**src/rtl/hazard_scoreboard_pkg.sv**
```systemverilog
// Shared constants and helpers for the issue/retire hazard scoreboard.
package hazard_scoreboard_pkg;

  localparam int REG_ADDR_W = 5;
  localparam int NUM_REGS   = 32;
  localparam int ZERO_REG   = 0;

  // x0 is hard-wired to zero, so writes to it never create an outstanding result.
  function automatic logic is_tracked(input logic [REG_ADDR_W-1:0] addr);
    return (addr != REG_ADDR_W'(ZERO_REG));
  endfunction

endpackage

```
**src/rtl/hazard_scoreboard_sb_counter.sv**
```systemverilog
// Per-register pending-write counter: up/down with synchronous clear and an
// underflow indication when a decrement hits an empty counter.
module sb_counter #(
  parameter int CNT_W = 2
) (
  input  logic             clk,
  input  logic             rst,
  input  logic             clr,
  input  logic             inc,
  input  logic             dec,
  output logic [CNT_W-1:0] cnt,
  output logic             underflow
);

  logic [CNT_W-1:0] cnt_d;
  logic [CNT_W-1:0] cnt_q;
  logic             uf_s;

  // Next count: clear wins, simultaneous inc/dec cancel, underflow holds at zero.
  always_comb begin
    cnt_d = cnt_q;
    uf_s  = 1'b0;
    if (clr) begin
      cnt_d = {CNT_W{1'b0}};
    end else if (inc && !dec) begin
      if (cnt_q == {CNT_W{1'b1}}) begin
        cnt_d = cnt_q;
      end else begin
        cnt_d = cnt_q + CNT_W'(1);
      end
    end else if (dec && !inc) begin
      if (cnt_q == {CNT_W{1'b0}}) begin
        cnt_d = cnt_q;
        uf_s  = 1'b1;
      end else begin
        cnt_d = cnt_q - CNT_W'(1);
      end
    end else begin
      cnt_d = cnt_q;
    end
  end

  // Count register with synchronous reset.
  always_ff @(posedge clk) begin
    if (rst) begin
      cnt_q <= {CNT_W{1'b0}};
    end else begin
      cnt_q <= cnt_d;
    end
  end

  assign cnt       = cnt_q;
  assign underflow = uf_s;

endmodule

```
**src/rtl/hazard_scoreboard.sv**
```systemverilog
// Issue/retire scoreboard: tracks outstanding register writes between decode
// and write-back, and stalls fetch/decode on RAW, WAW saturation or capacity.
module hazard_scoreboard
  import hazard_scoreboard_pkg::*;
#(
  parameter int CNT_W        = 2,
  parameter int MAX_INFLIGHT = 4,
  parameter int INF_W        = 3
) (
  input  logic                  clk,
  input  logic                  rst,
  input  logic                  id_valid,
  input  logic                  id_rs1_r_ena,
  input  logic [REG_ADDR_W-1:0] id_rs1_r_addr,
  input  logic                  id_rs2_r_ena,
  input  logic [REG_ADDR_W-1:0] id_rs2_r_addr,
  input  logic                  id_rd_w_ena,
  input  logic [REG_ADDR_W-1:0] id_rd_w_addr,
  output logic                  id_ready,
  output logic                  stall_if,
  output logic                  stall_id,
  input  logic                  wb_valid,
  input  logic                  wb_rd_w_ena,
  input  logic [REG_ADDR_W-1:0] wb_rd_w_addr,
  input  logic                  flush,
  output logic [INF_W-1:0]      inflight_cnt,
  output logic                  sb_err
);

  logic [CNT_W-1:0]    pend_s [NUM_REGS];
  logic [NUM_REGS-1:1] reg_inc_s;
  logic [NUM_REGS-1:1] reg_dec_s;
  logic [NUM_REGS-1:1] reg_uf_s;

  logic raw_s;
  logic waw_s;
  logic cap_s;
  logic ready_s;
  logic issue_fire_s;
  logic trk_inc_s;
  logic trk_dec_s;
  logic inf_uf_s;

  logic [INF_W-1:0] inflight_d;
  logic [INF_W-1:0] inflight_q;
  logic             sb_err_d;
  logic             sb_err_q;

  // x0 has no counter; reading it through the table always yields zero.
  assign pend_s[0] = {CNT_W{1'b0}};

  for (genvar r = 1; r < NUM_REGS; r++) begin : g_pend
    sb_counter #(
      .CNT_W(CNT_W)
    ) u_cnt (
      .clk       (clk),
      .rst       (rst),
      .clr       (flush),
      .inc       (reg_inc_s[r]),
      .dec       (reg_dec_s[r]),
      .cnt       (pend_s[r]),
      .underflow (reg_uf_s[r])
    );
  end

  // Hazard detection from registered counts only; a same-cycle retire does not help.
  always_comb begin
    raw_s = 1'b0;
    waw_s = 1'b0;
    cap_s = 1'b0;
    if (id_rs1_r_ena && is_tracked(id_rs1_r_addr) &&
        (pend_s[id_rs1_r_addr] != {CNT_W{1'b0}})) begin
      raw_s = 1'b1;
    end else if (id_rs2_r_ena && is_tracked(id_rs2_r_addr) &&
                 (pend_s[id_rs2_r_addr] != {CNT_W{1'b0}})) begin
      raw_s = 1'b1;
    end else begin
      raw_s = 1'b0;
    end
    if (id_rd_w_ena && is_tracked(id_rd_w_addr)) begin
      waw_s = (pend_s[id_rd_w_addr] == {CNT_W{1'b1}});
      cap_s = (inflight_q == INF_W'(MAX_INFLIGHT));
    end else begin
      waw_s = 1'b0;
      cap_s = 1'b0;
    end
  end

  assign ready_s      = !flush && !raw_s && !waw_s && !cap_s;
  assign issue_fire_s = id_valid && ready_s;
  assign trk_inc_s    = issue_fire_s && id_rd_w_ena && is_tracked(id_rd_w_addr);
  // Retires are discarded in a flush cycle so they cannot underflow cleared state.
  assign trk_dec_s    = wb_valid && wb_rd_w_ena && is_tracked(wb_rd_w_addr) && !flush;

  // One-hot per-register increment/decrement strobes.
  always_comb begin
    reg_inc_s = {(NUM_REGS-1){1'b0}};
    reg_dec_s = {(NUM_REGS-1){1'b0}};
    for (int r = 1; r < NUM_REGS; r++) begin
      reg_inc_s[r] = trk_inc_s && (id_rd_w_addr == REG_ADDR_W'(r));
      reg_dec_s[r] = trk_dec_s && (wb_rd_w_addr == REG_ADDR_W'(r));
    end
  end

  // Global in-flight count, same inc/dec/underflow rules as the per-register counters.
  always_comb begin
    inflight_d = inflight_q;
    inf_uf_s   = 1'b0;
    if (flush) begin
      inflight_d = {INF_W{1'b0}};
    end else if (trk_inc_s && !trk_dec_s) begin
      inflight_d = inflight_q + INF_W'(1);
    end else if (trk_dec_s && !trk_inc_s) begin
      if (inflight_q == {INF_W{1'b0}}) begin
        inflight_d = inflight_q;
        inf_uf_s   = 1'b1;
      end else begin
        inflight_d = inflight_q - INF_W'(1);
      end
    end else begin
      inflight_d = inflight_q;
    end
  end

  // Sticky error: any underflow latches until reset; flush leaves it alone.
  always_comb begin
    sb_err_d = sb_err_q;
    if (inf_uf_s || (|reg_uf_s)) begin
      sb_err_d = 1'b1;
    end else begin
      sb_err_d = sb_err_q;
    end
  end

  // State registers with synchronous reset.
  always_ff @(posedge clk) begin
    if (rst) begin
      inflight_q <= {INF_W{1'b0}};
      sb_err_q   <= 1'b0;
    end else begin
      inflight_q <= inflight_d;
      sb_err_q   <= sb_err_d;
    end
  end

  assign id_ready     = ready_s;
  assign stall_if     = id_valid && !ready_s;
  assign stall_id     = id_valid && !ready_s;
  assign inflight_cnt = inflight_q;
  assign sb_err       = sb_err_q;

endmodule
```
**config.mk**
```make
export PLATFORM = asap7
export DESIGN_NAME = hazard_scoreboard
export DESIGN_NICKNAME = d
export VERILOG_FILES = /design/src/rtl/hazard_scoreboard_pkg.sv /design/src/rtl/hazard_scoreboard_sb_counter.sv /design/src/rtl/hazard_scoreboard.sv
export SDC_FILE = /design/constraint.sdc
export NUM_CORES = 1
export LEC_CHECK = 0
export BUFFER_PORTS_ARGS = -buffer_cell BUFx4_ASAP7_75t_R
export CORE_UTILIZATION = 45
export CORNER = WC
export DETAILED_ROUTE_END_ITERATION = 10
export GPL_TIMING_DRIVEN = 0
export PLACE_DENSITY = 0.75
export SKIP_CTS_REPAIR_TIMING = 1
export SYNTH_ARGS = -nofsm -noshare
export SYNTH_HDL_FRONTEND = slang
export SYNTH_HIERARCHICAL = 1
export SYNTH_MINIMUM_KEEP_SIZE = 0
export SYNTH_SLANG_ARGS = --single-unit
```
**constraint.sdc**
```tcl
# times in ps, capacitances in fF
create_clock -name clk -period 940 [get_ports clk]
set_clock_uncertainty 15 [all_clocks]
set_input_delay 188 -clock clk [delete_from_list [all_inputs] [get_ports clk]]
set_output_delay 188 -clock clk [all_outputs]
set_load 1 [all_outputs]
```
==> out/qor.yml, run 1 <==
outcome:
  status: "complete, no violations"
critical_path:
  worstPathRequired_ps: 1015
  crit_path_cell_trace: "BUFx4 > BUFx2 > AND2x2 > AO21x1 > AOI21x1 > AND4x1 > AO211x2 > AND3x2 > AND3x4 > BUFx3 > AND3x1 > INVx1 > AND5x1 > OR4x1 > OR5x1 > OR4x1 > INVx1 > AOI21x1"
  worstPathArrival_ps: 1002
  cp_max_fo: 10
  slowest_delay_ps: 82
  start_kind: "input pin"
  slowest_stage: "OR5x1"
  critPathKind: "input pin to flop"
  worst_setup_path_end_kind: "flop"
logic_synthesis:
  syn_avg_cell_area_um2: 0.102
  netlist_area_um2: 99.2
  yosysTopAreaCellShare_pct: 19.4
  ys_seq_area_share_pct: 19.4
  synth_seq_cells: 66
  synth_top_cell_by_area: "DFFHQNx1"
  syn_nets: 998
  syn_inst: 968
  netlist_top_cells_count: "147 x INVx1, 106 x AO21x1, 69 x NAND2x1"
  yosys_warnings: 63
  synth-main-ff-cell: "DFFHQNx1"
  synth.distinct_cells: 37
  synthTopCellsByArea: "DFFHQNx1 19%, AO21x1 9.4%, AOI21x1 7.8%"
  synth_most_common_cell: "INVx1"
  async_flop_share_pct: 0
floorplan:
  rows: 54
  die_x_um: 16.8
  dieHeight_um: 16.8
  dieArea_um2: 284
  start_util_pct: 46.0
  io_pins: 36
  coreArea_um2: 216
pwr:
  powerDensity_mw_per_mm2: 1400
  leakagePower_uw: 1.46
  max-vdd-ir-drop_uv: 715
sta:
  slew_headroom_pct: 33.6
  period_minus_slack_ps: 926
  setup_violations: 0
  fin_ws_ps: 13.6
  min_period_over_period_pct: 98.6
  hold_viol_final: 0
  tightest_slew_ps: 212
  setup_tns_ps: 0
  rsz0062_at_grt: "no"
  drv_slew: 0
  max_freq_ghz: 1.08
finish:
  syn_to_final_growth_pct: 9.67
  fin_cells: 1134
  antenna_cells: 0
  fin_util_pct: 50.4
  drive_above_1_share_pct: 33.0
  nNetsFinal: 1051
  n_fill_cell: 1197
placed_design:
  pre_cts_ws_ps: -137
  hpwl_um: 2000
  gp_congestion: 0.655
  dp_cells: 1109
  portBuffers: 33
drt:
  drt-pass1-iter-count: 4
  wire_per_inst_um: 2.31
  via_per_inst: 8.03
  wirelength_um: 2620
  drc: 0
  drtIter0Drc: 204
  detailroute.via_count: 9104
  ant_nets: 0
clock_network:
  cts-root-buf: "BUFx4"
  clkSlewWorstSetupHoldPaths_ps: 34
  htree_levels: 3
  numClockSinks: 66
  cts_tree: "built"
  cts_buffer_depth: 2
  numCtsBuffers: 9
  clk_latency_ps: 97
grt:
  grt_pass1_wl_um: 3990
  grt_usage_pct: 11.1
  grt_pass1_vias: 7981
  grt_max_degree: 67
  overflow: 0
min_path:
  hold_class: "flop to flop"
run:
  drv_cap: 0
stage by stage:
step / power, µW / cell area, µm² / hold slack [ps]
finish: 152 / 109 / 93.4
global route: 156 / 109 / 96.9
CTS: 152 / 108 / 93.9
detailed placement: 99.5 / 106 / 93.1
global placement: 99.4 / 106 / 92.7
floorplan: 90.1 / 99.2 / 87.8
cells by family (layout without fill, tap and decap cells):
| group | after synthesis | after routing | synth area share [%] |
|---|---|---|---|
| AND/OR/NAND/NOR | 344 | 344 | 32.6 |
| flip-flops | 66 | 66 | 19.4 |
| adder cells (fa/ha/maj) | 1 | 1 | 0.206 |
| buffers and inverters | 241 | 299 | 13.7 |
| AO/OA/AOI/OAI | 316 | 316 | 34.0 |
cell usage in the layout (no fill, tap or decap), types with 8 or more instances in the layout:
cell type	netlist	routed
INVx1	147	145
AO21x1	106	106
NAND2x1	69	69
AOI21x1	66	66
DFFHQNx1	66	66
OR3x1	59	59
OA211x2	58	58
OR2x2	48	48
OA21x2	43	43
BUFx4	0	42
AND3x1	42	38
INVx2	33	35
AND5x1	34	34
INVx3	32	33
OAI21x1	33	33
AND4x1	24	24
BUFx2	14	22
AND2x2	23	22
OR4x1	17	17
OR5x1	12	12
NOR2x1	9	8
layer usage:
metal	GRT usage, %	wire length [µm]	vias up
M1	-	-	3490
M2	25.7	916	4773
M3	21.4	1210	782
M4	4.70	430	57
M5	2.32	63	2
M6	0	4	0
M7	0	0	-
where the power goes:
part,switching [µW],internal (µW),leakage (µW)
registers,0.107,65.4,0.165
clock network,26.0,28.0,0.0342
logic,17.3,13.9,1.26
total,43.4,107,1.46
flip-flops by register name (all words and copies together) (netlist names):
name              flops
g_pend.u_cnt/cnt     62
inflight_cnt          3
sb_err                1
worst paths after layout:
kind                                                           start  cells past startpoint  slack [ps]                                    to
worst max register to register   g_pend[3].u_cnt/cnt[1]$_SDFFE_PP0P_                     17          30                   sb_err$_SDFFE_PP0P_
worst max-delay path                                 id_rd_w_addr[0]                     18          14                   sb_err$_SDFFE_PP0P_
worst min-delay path            g_pend[12].u_cnt/cnt[0]$_SDFFE_PP0P_                      2          93  g_pend[12].u_cnt/cnt[1]$_SDFFE_PP0P_
worst min register to register  g_pend[12].u_cnt/cnt[0]$_SDFFE_PP0P_                      2          93  g_pend[12].u_cnt/cnt[1]$_SDFFE_PP0P_
layout make-up:
class | count | area [µm²] | area share [%]
Buffer | 28 | 2.92 | 2.68
Clock buffer | 14 | 1.78 | 1.64
Clock inverter | 2 | 0.175 | 0.161
Inverter | 212 | 10.7 | 9.85
Multi-Input combinational cell | 661 | 66.7 | 61.3
Sequential cell | 66 | 19.2 | 17.7
Tap cell | 108 | 3.15 | 2.90
Timing Repair Buffer | 43 | 4.11 | 3.78
critical path: cells and delay by family:
family / cells / cell delay, ps
simple gates: 9 / 501
buf+inv: 5 / 188
compound gates: 4 / 117
(Power assumes the default switching activity.)
==> inputs of run 2 (changes only) <==
- REMOVE_ABC_BUFFERS: not set -> 1
==> run 2 against run 1 <==
  * Via count fell by 1.8%
  * Largest power group unchanged
  * Sequential cell count unchanged
  * Fmax hardly changed
  * Non-clock buffer count down 30
  * Critical path depth shrank 2
  * Sequential power about the same
  * Highest routed layer unchanged
==> out/qor.yml, run 2 (same netlist as run 1, synthesis figures left out) <==
critical_path:
  cpMostUsedCell: "INVx1"
  worstPathRequired_ps: 1009  # -7 ps
  worst_setup_path_end_kind: "flop"
  critPathLaunch: "id_rd_w_addr[1]"
  reg2reg_from: "g_pend[1].u_cnt/cnt[1]$_SDFFE_PP0P_"
  crit_path_cell_trace: "BUFx10 > INVx1 > AND2x2 > AO22x1 > AOI221x1 > AO211x2 > AND3x2 > AND3x2 > AND3x1 > INVx1 > AND5x1 > OR4x1 > OR5x1 > OR4x1 > INVx1 > AOI21x1"
  cp_max_fo: 69  # +59
  slowest_delay_ps: 82  # about the same
  rrSetupSlack_ps: 32  # +2 ps
  path_delay_family: "simple AND/OR/NAND/NOR gates"
  start_kind: "input pin"
  endpoint: "sb_err$_SDFFE_PP0P_"
  slowest_stage: "OR5x1"
  crit_buf_inv: 4  # -1
  reg2reg_depth: 17  # unchanged
  rr_endpoint: "sb_err$_SDFFE_PP0P_"
  worstPathArrival_ps: 996  # -6 ps
  critPathKind: "input pin to flop"
  path_depth: 16  # -2
grt:
  grt_pass1_vias: 7648  # -4.2%
  overflow: 0  # unchanged
  grt_usage_pct: 10.2  # -0.92 points
  grt_pass1_wl_um: 3720  # -6.8%
  grt_max_degree: 70  # +4.5%
drt:
  drtIter0Drc: 211  # +3.4%
  via_per_inst: 8.10  # +0.83%
  wire_per_inst_um: 2.23  # -3.4%
  wirelength_um: 2460  # -6.0%
  detailroute.via_count: 8937  # -1.8%
  drc: 0  # unchanged
  ant_nets: 0  # unchanged
  drt-pass1-iter-count: 4  # unchanged
finish:
  largest_register_ffs: 62  # unchanged
  layout_commonest_cell: "INVx1"
  layout_common_cells: "146 x INVx1, 106 x AO21x1, 69 x NAND2x1"
  nNetsFinal: 1022  # -2.8%
  syn_to_final_growth_pct: 6.65
  antenna_cells: 0  # unchanged
  drive_above_1_share_pct: 30.6  # -2.4 points
  fin_util_pct: 49.0  # -1.4 points
pwr:
  switching_share_pct: 27.4  # -1.1 points
  seqPwrFrac_pct: 44.6  # +1.5 points
  p_switching_uw: 40.4  # -6.8%
  combinationalPowerShare_pct: 20.7  # -0.6 points
  powerDensity_mw_per_mm2: 1390  # -0.39%
  max-vdd-ir-drop_uv: 697  # -2.5%
  leakagePower_uw: 1.40  # -4.2%
  internal_power_uw: 106  # -1.6%
  clkPwrFrac_pct: 34.7  # -0.8 points
clock_network:
  clkSlewWorstSetupHoldPaths_ps: 33  # about the same
  cts-root-buf: "BUFx4"
  clk_latency_ps: 95  # -2 ps
  cts_buffer_depth: 2  # unchanged
  cts_tree: "built"
  numClockSinks: 66  # unchanged
  numCtsBuffers: 9  # unchanged
  htree_levels: 3  # unchanged
sta:
  period_minus_slack_ps: 927  # +0.790 ps
  rsz0062_at_grt: "no"
  hold_viol_final: 0  # unchanged
  tightest_slew_ps: 298  # +85.5 ps
  slew_headroom_pct: 6.90  # -27 points
  min_period_over_period_pct: 98.6  # about the same
  max_freq_ghz: 1.08  # about the same
  setup_violations: 0  # unchanged
  setup_tns_ps: 0  # unchanged
  drv_slew: 0  # unchanged
min_path:
  worstHoldStart: "g_pend[13].u_cnt/cnt[0]$_SDFFE_PP0P_"
  hold_class: "flop to flop"
outcome:
  status: "complete, no violations"
placed_design:
  portBuffers: 35  # +6.1%
  hpwl_um: 1780  # -11%
  gp_congestion: 0.613  # -6.3%
floorplan:
  io_pins: 36  # unchanged
  dieArea_um2: 284  # unchanged
  dieHeight_um: 16.8  # unchanged
  rows: 54  # unchanged
  start_util_pct: 46.0  # unchanged
  die_x_um: 16.8  # unchanged
  coreArea_um2: 216  # unchanged
run:
  drv_cap: 0  # unchanged
run 2: cell types whose count changed in the layout (fill, tap and decap cells not counted), sizes merged:
cell / change
BUF: -29
AND3: +1
INV: -2
run 2: stage by stage:
| step | cells | power [µW] | hold WS (ps) | setup WS (ps) | instance area (µm²) |
|---|---|---|---|---|---|
| finish | 1104 | 147 | 91.2 | 12.8 | 106 |
| global route | 1104 | 151 | 95.6 | 1.71 | 106 |
| CTS | 1097 | 147 | 92.2 | -103 | 105 |
| detailed placement | 1082 | 97.3 | 93.8 | -200 | 103 |
| global placement | 1082 | 97.2 | 91.8 | -194 | 103 |
| floorplan | 939 | 85.8 | 87.8 | 8.00 | 96.2 |
run 2: worst min-delay path by stage:
stage	end	depth (start not counted)	slack, ps
after detailed placement	inflight_cnt[0]$_SDFFE_PP0P_	2	94
final	g_pend[13].u_cnt/cnt[1]$_SDFFE_PP0P_	2	91
after global routing	g_pend[5].u_cnt/cnt[1]$_SDFFE_PP0P_	2	96
after CTS	g_pend[5].u_cnt/cnt[1]$_SDFFE_PP0P_	2	92
after global placement	inflight_cnt[0]$_SDFFE_PP0P_	2	92
after floorplan	inflight_cnt[0]$_SDFFE_PP0P_	2	88
run 2: cell type report:
cell class	count	area, µm²
Fill cell	1143	110
Multi-Input combinational cell	662	66.6
Sequential cell	66	19.2
Inverter	212	10.7
Timing Repair Buffer	41	4.18
Tap cell	108	3.15
Clock buffer	15	1.84
run 2: tightest hold or removal path: cells and delay by family (launching register included):
| kind | cells | cell delay (ps) |
|---|---|---|
| DFF | 1 | 90 |
| AOI/OAI and AO/OA | 2 | 46 |
run 2: power by group through the flow:
| stage | registers (µW) | clock network, µW | logic, µW |
|---|---|---|---|
| 6_report | 65.7 | 51.2 | 30.4 |
| 5_1_grt | 65.7 | 54.0 | 31.3 |
| 4_1_cts | 65.7 | 52.1 | 29.0 |
| 3_5_place_dp | 68.3 | 0 | 28.9 |
| 3_3_place_gp | 68.3 | 0 | 28.9 |
| 2_1_floorplan | 68.3 | 0 | 17.5 |
run 2: per-layer routing:
| layer | vias to the layer above | track usage, % | routed length [µm] | part of all wire [%] |
|---|---|---|---|---|
| M1 | 3433 | - | - | - |
| M3 | 677 | 20.5 | 1180 | 48 |
| M6 | 0 | 0 | 2 | 0.081 |
| M7 | - | 0 | 0 | 0 |
| M4 | 36 | 2.37 | 349 | 14 |
| M2 | 4789 | 24.9 | 904 | 37 |
| M5 | 2 | 1.49 | 29 | 1.2 |
==> inputs of run 3 (changes only) <==
- BUFFER_PORTS_ARGS: -buffer_cell BUFx4_ASAP7_75t_R -> -buffer_cell BUFx2_ASAP7_75t_R
==> run 3 against run 2 <==
  * Sequential cell count stayed put
  * Global-route usage is 0.30 points higher
  * Clock power is 2% higher
  * Sequential power hardly changed
  * Final cell count is 0.54% higher
  * Critical endpoint unchanged
  * Largest cell class unchanged
  * Highest routed layer is now M5
==> out/qor.yml, run 3 (same netlist as run 1, synthesis figures left out) <==
critical_path:
  cp_max_fo: 13  # -81%
  critPathLaunch: "id_rs1_r_addr[1]"
  reg2reg_from: "g_pend[1].u_cnt/cnt[1]$_SDFFE_PP0P_"
  start_kind: "input pin"
  worst_setup_path_end_kind: "flop"
  worstPathRequired_ps: 1010  # about the same
  worstPathArrival_ps: 986  # -10 ps
  critPathKind: "input pin to flop"
clock_network:
  cts_buffer_depth: 2  # unchanged
  clkSlewWorstSetupHoldPaths_ps: 34  # about the same
  clk_latency_ps: 96  # about the same
  cts-root-buf: "BUFx4"
  htree_levels: 3  # unchanged
  numClockSinks: 66  # unchanged
  numCtsBuffers: 9  # unchanged
  cts_tree: "built"
placed_design:
  placed_area_um2: 103  # +0.23%
  hpwl_um: 1810  # +2.0%
  portBuffers: 35  # unchanged
  gp_congestion: 0.621  # +1.2%
floorplan:
  dieHeight_um: 16.8  # unchanged
  io_pins: 36  # unchanged
  coreArea_um2: 216  # unchanged
  start_util_pct: 46.0  # unchanged
  rows: 54  # unchanged
  dieArea_um2: 284  # unchanged
  die_x_um: 16.8  # unchanged
drt:
  wire_per_inst_um: 2.25  # +0.79%
  drc: 0  # unchanged
  drt-pass1-iter-count: 4  # unchanged
  detailroute.via_count: 8887  # -0.56%
  via_per_inst: 8.01  # -1.1%
  ant_nets: 0  # unchanged
  wirelength_um: 2500  # +1.3%
  drtIter0Drc: 299  # +42%
sta:
  setup_violations: 0  # unchanged
  drv_slew: 0  # unchanged
  hold_ws_ps: 93.7  # +2.53 ps
  hold_viol_final: 0  # unchanged
  setup_tns_ps: 0  # unchanged
  tightest_slew_ps: 296  # -1.89 ps
  period_minus_slack_ps: 916  # -11.0 ps
  min_period_over_period_pct: 97.5  # -1.2 points
  slew_headroom_pct: 7.49  # +0.59 points
  rsz0062_at_grt: "no"
  max_freq_ghz: 1.09  # +1.2%
finish:
  nNetsFinal: 1027  # +0.49%
  layout_common_cells: "145 x INVx1, 106 x AO21x1, 69 x NAND2x1"
  layout_commonest_cell: "INVx1"
  drive_above_1_share_pct: 31.2  # +0.62 points
  fin_util_pct: 49.3  # +0.28 points
  syn_to_final_growth_pct: 7.25
  antenna_cells: 0  # unchanged
  largest_register_ffs: 62  # unchanged
  final_cell_area_um2: 106  # +0.57%
min_path:
  hold_class: "flop to flop"
  worstHoldStart: "inflight_cnt[0]$_SDFFE_PP0P_"
grt:
  grt_usage_pct: 10.5  # +0.30 points
  grt_max_degree: 36  # -49%
  grt_pass1_wl_um: 3830  # +2.8%
  grt_pass1_vias: 7902  # +3.3%
  overflow: 0  # unchanged
pwr:
  total_power_uw: 149  # +0.90%
  leakagePower_uw: 1.40  # +0.28%
  powerDensity_mw_per_mm2: 1400  # +0.33%
  max-vdd-ir-drop_uv: 668  # -4.2%
run:
  drv_cap: 0  # unchanged
outcome:
  status: "complete, no violations"
==> run 3: metrics by stage <==
step	worst slack [ps]	instances
6_report	23.8	1110
5_1_grt	1.51	1110
4_1_cts	-79.1	1102
3_5_place_dp	-179	1086
3_3_place_gp	-327	1082
2_1_floorplan	8.00	939
==> run 3: area by class of cell <==
class | instances | area [µm²]
fillers | 1165 | 109
well taps | 108 | 3.15
inverters | 212 | 10.8
clock buffers | 16 | 1.87
multi-input cells | 662 | 66.9
repair buffers | 46 | 4.45
flip-flops and latches | 66 | 19.2
==> run 3: critical path, stage by stage <==
cell	delay [ps]
BUFx2	48
OR3x1	53
OA211x2	53
OR3x1	46
OA211x2	53
OR3x1	54
AOI211x1	29
BUFx6f	35
AND3x4	57
AND3x1	57
INVx1	23
AND5x1	39
OR4x1	65
OR5x1	80
OR4x1	60
INVx1	18
AOI21x1	18
==> run 3: report_power, final <==
part	internal, µW	leakage (µW)	total (µW)	switching, µW
clock	27.7	0.0323	52.2	24.4
sequential	65.4	0.165	65.7	0.109
combinational	12.4	1.20	30.8	17.2
==> run 3: final timing paths <==
kind,end,slack [ps],cells after the start
max,sb_err$_SDFFE_PP0P_,24,17
min,inflight_cnt[0]$_SDFFE_PP0P_,94,2
max reg2reg,sb_err$_SDFFE_PP0P_,35,17
min reg2reg,inflight_cnt[0]$_SDFFE_PP0P_,94,2
==> run 3: per-layer routing <==
layer  track usage (%)  up-vias  wire, µm
M7                   0        -         0
M6                   0        0         0
M5                2.53        0        70
M4                2.65       64       350
M3                20.9      717      1180
M2                24.9     4662       898
M1                   -     3444         -
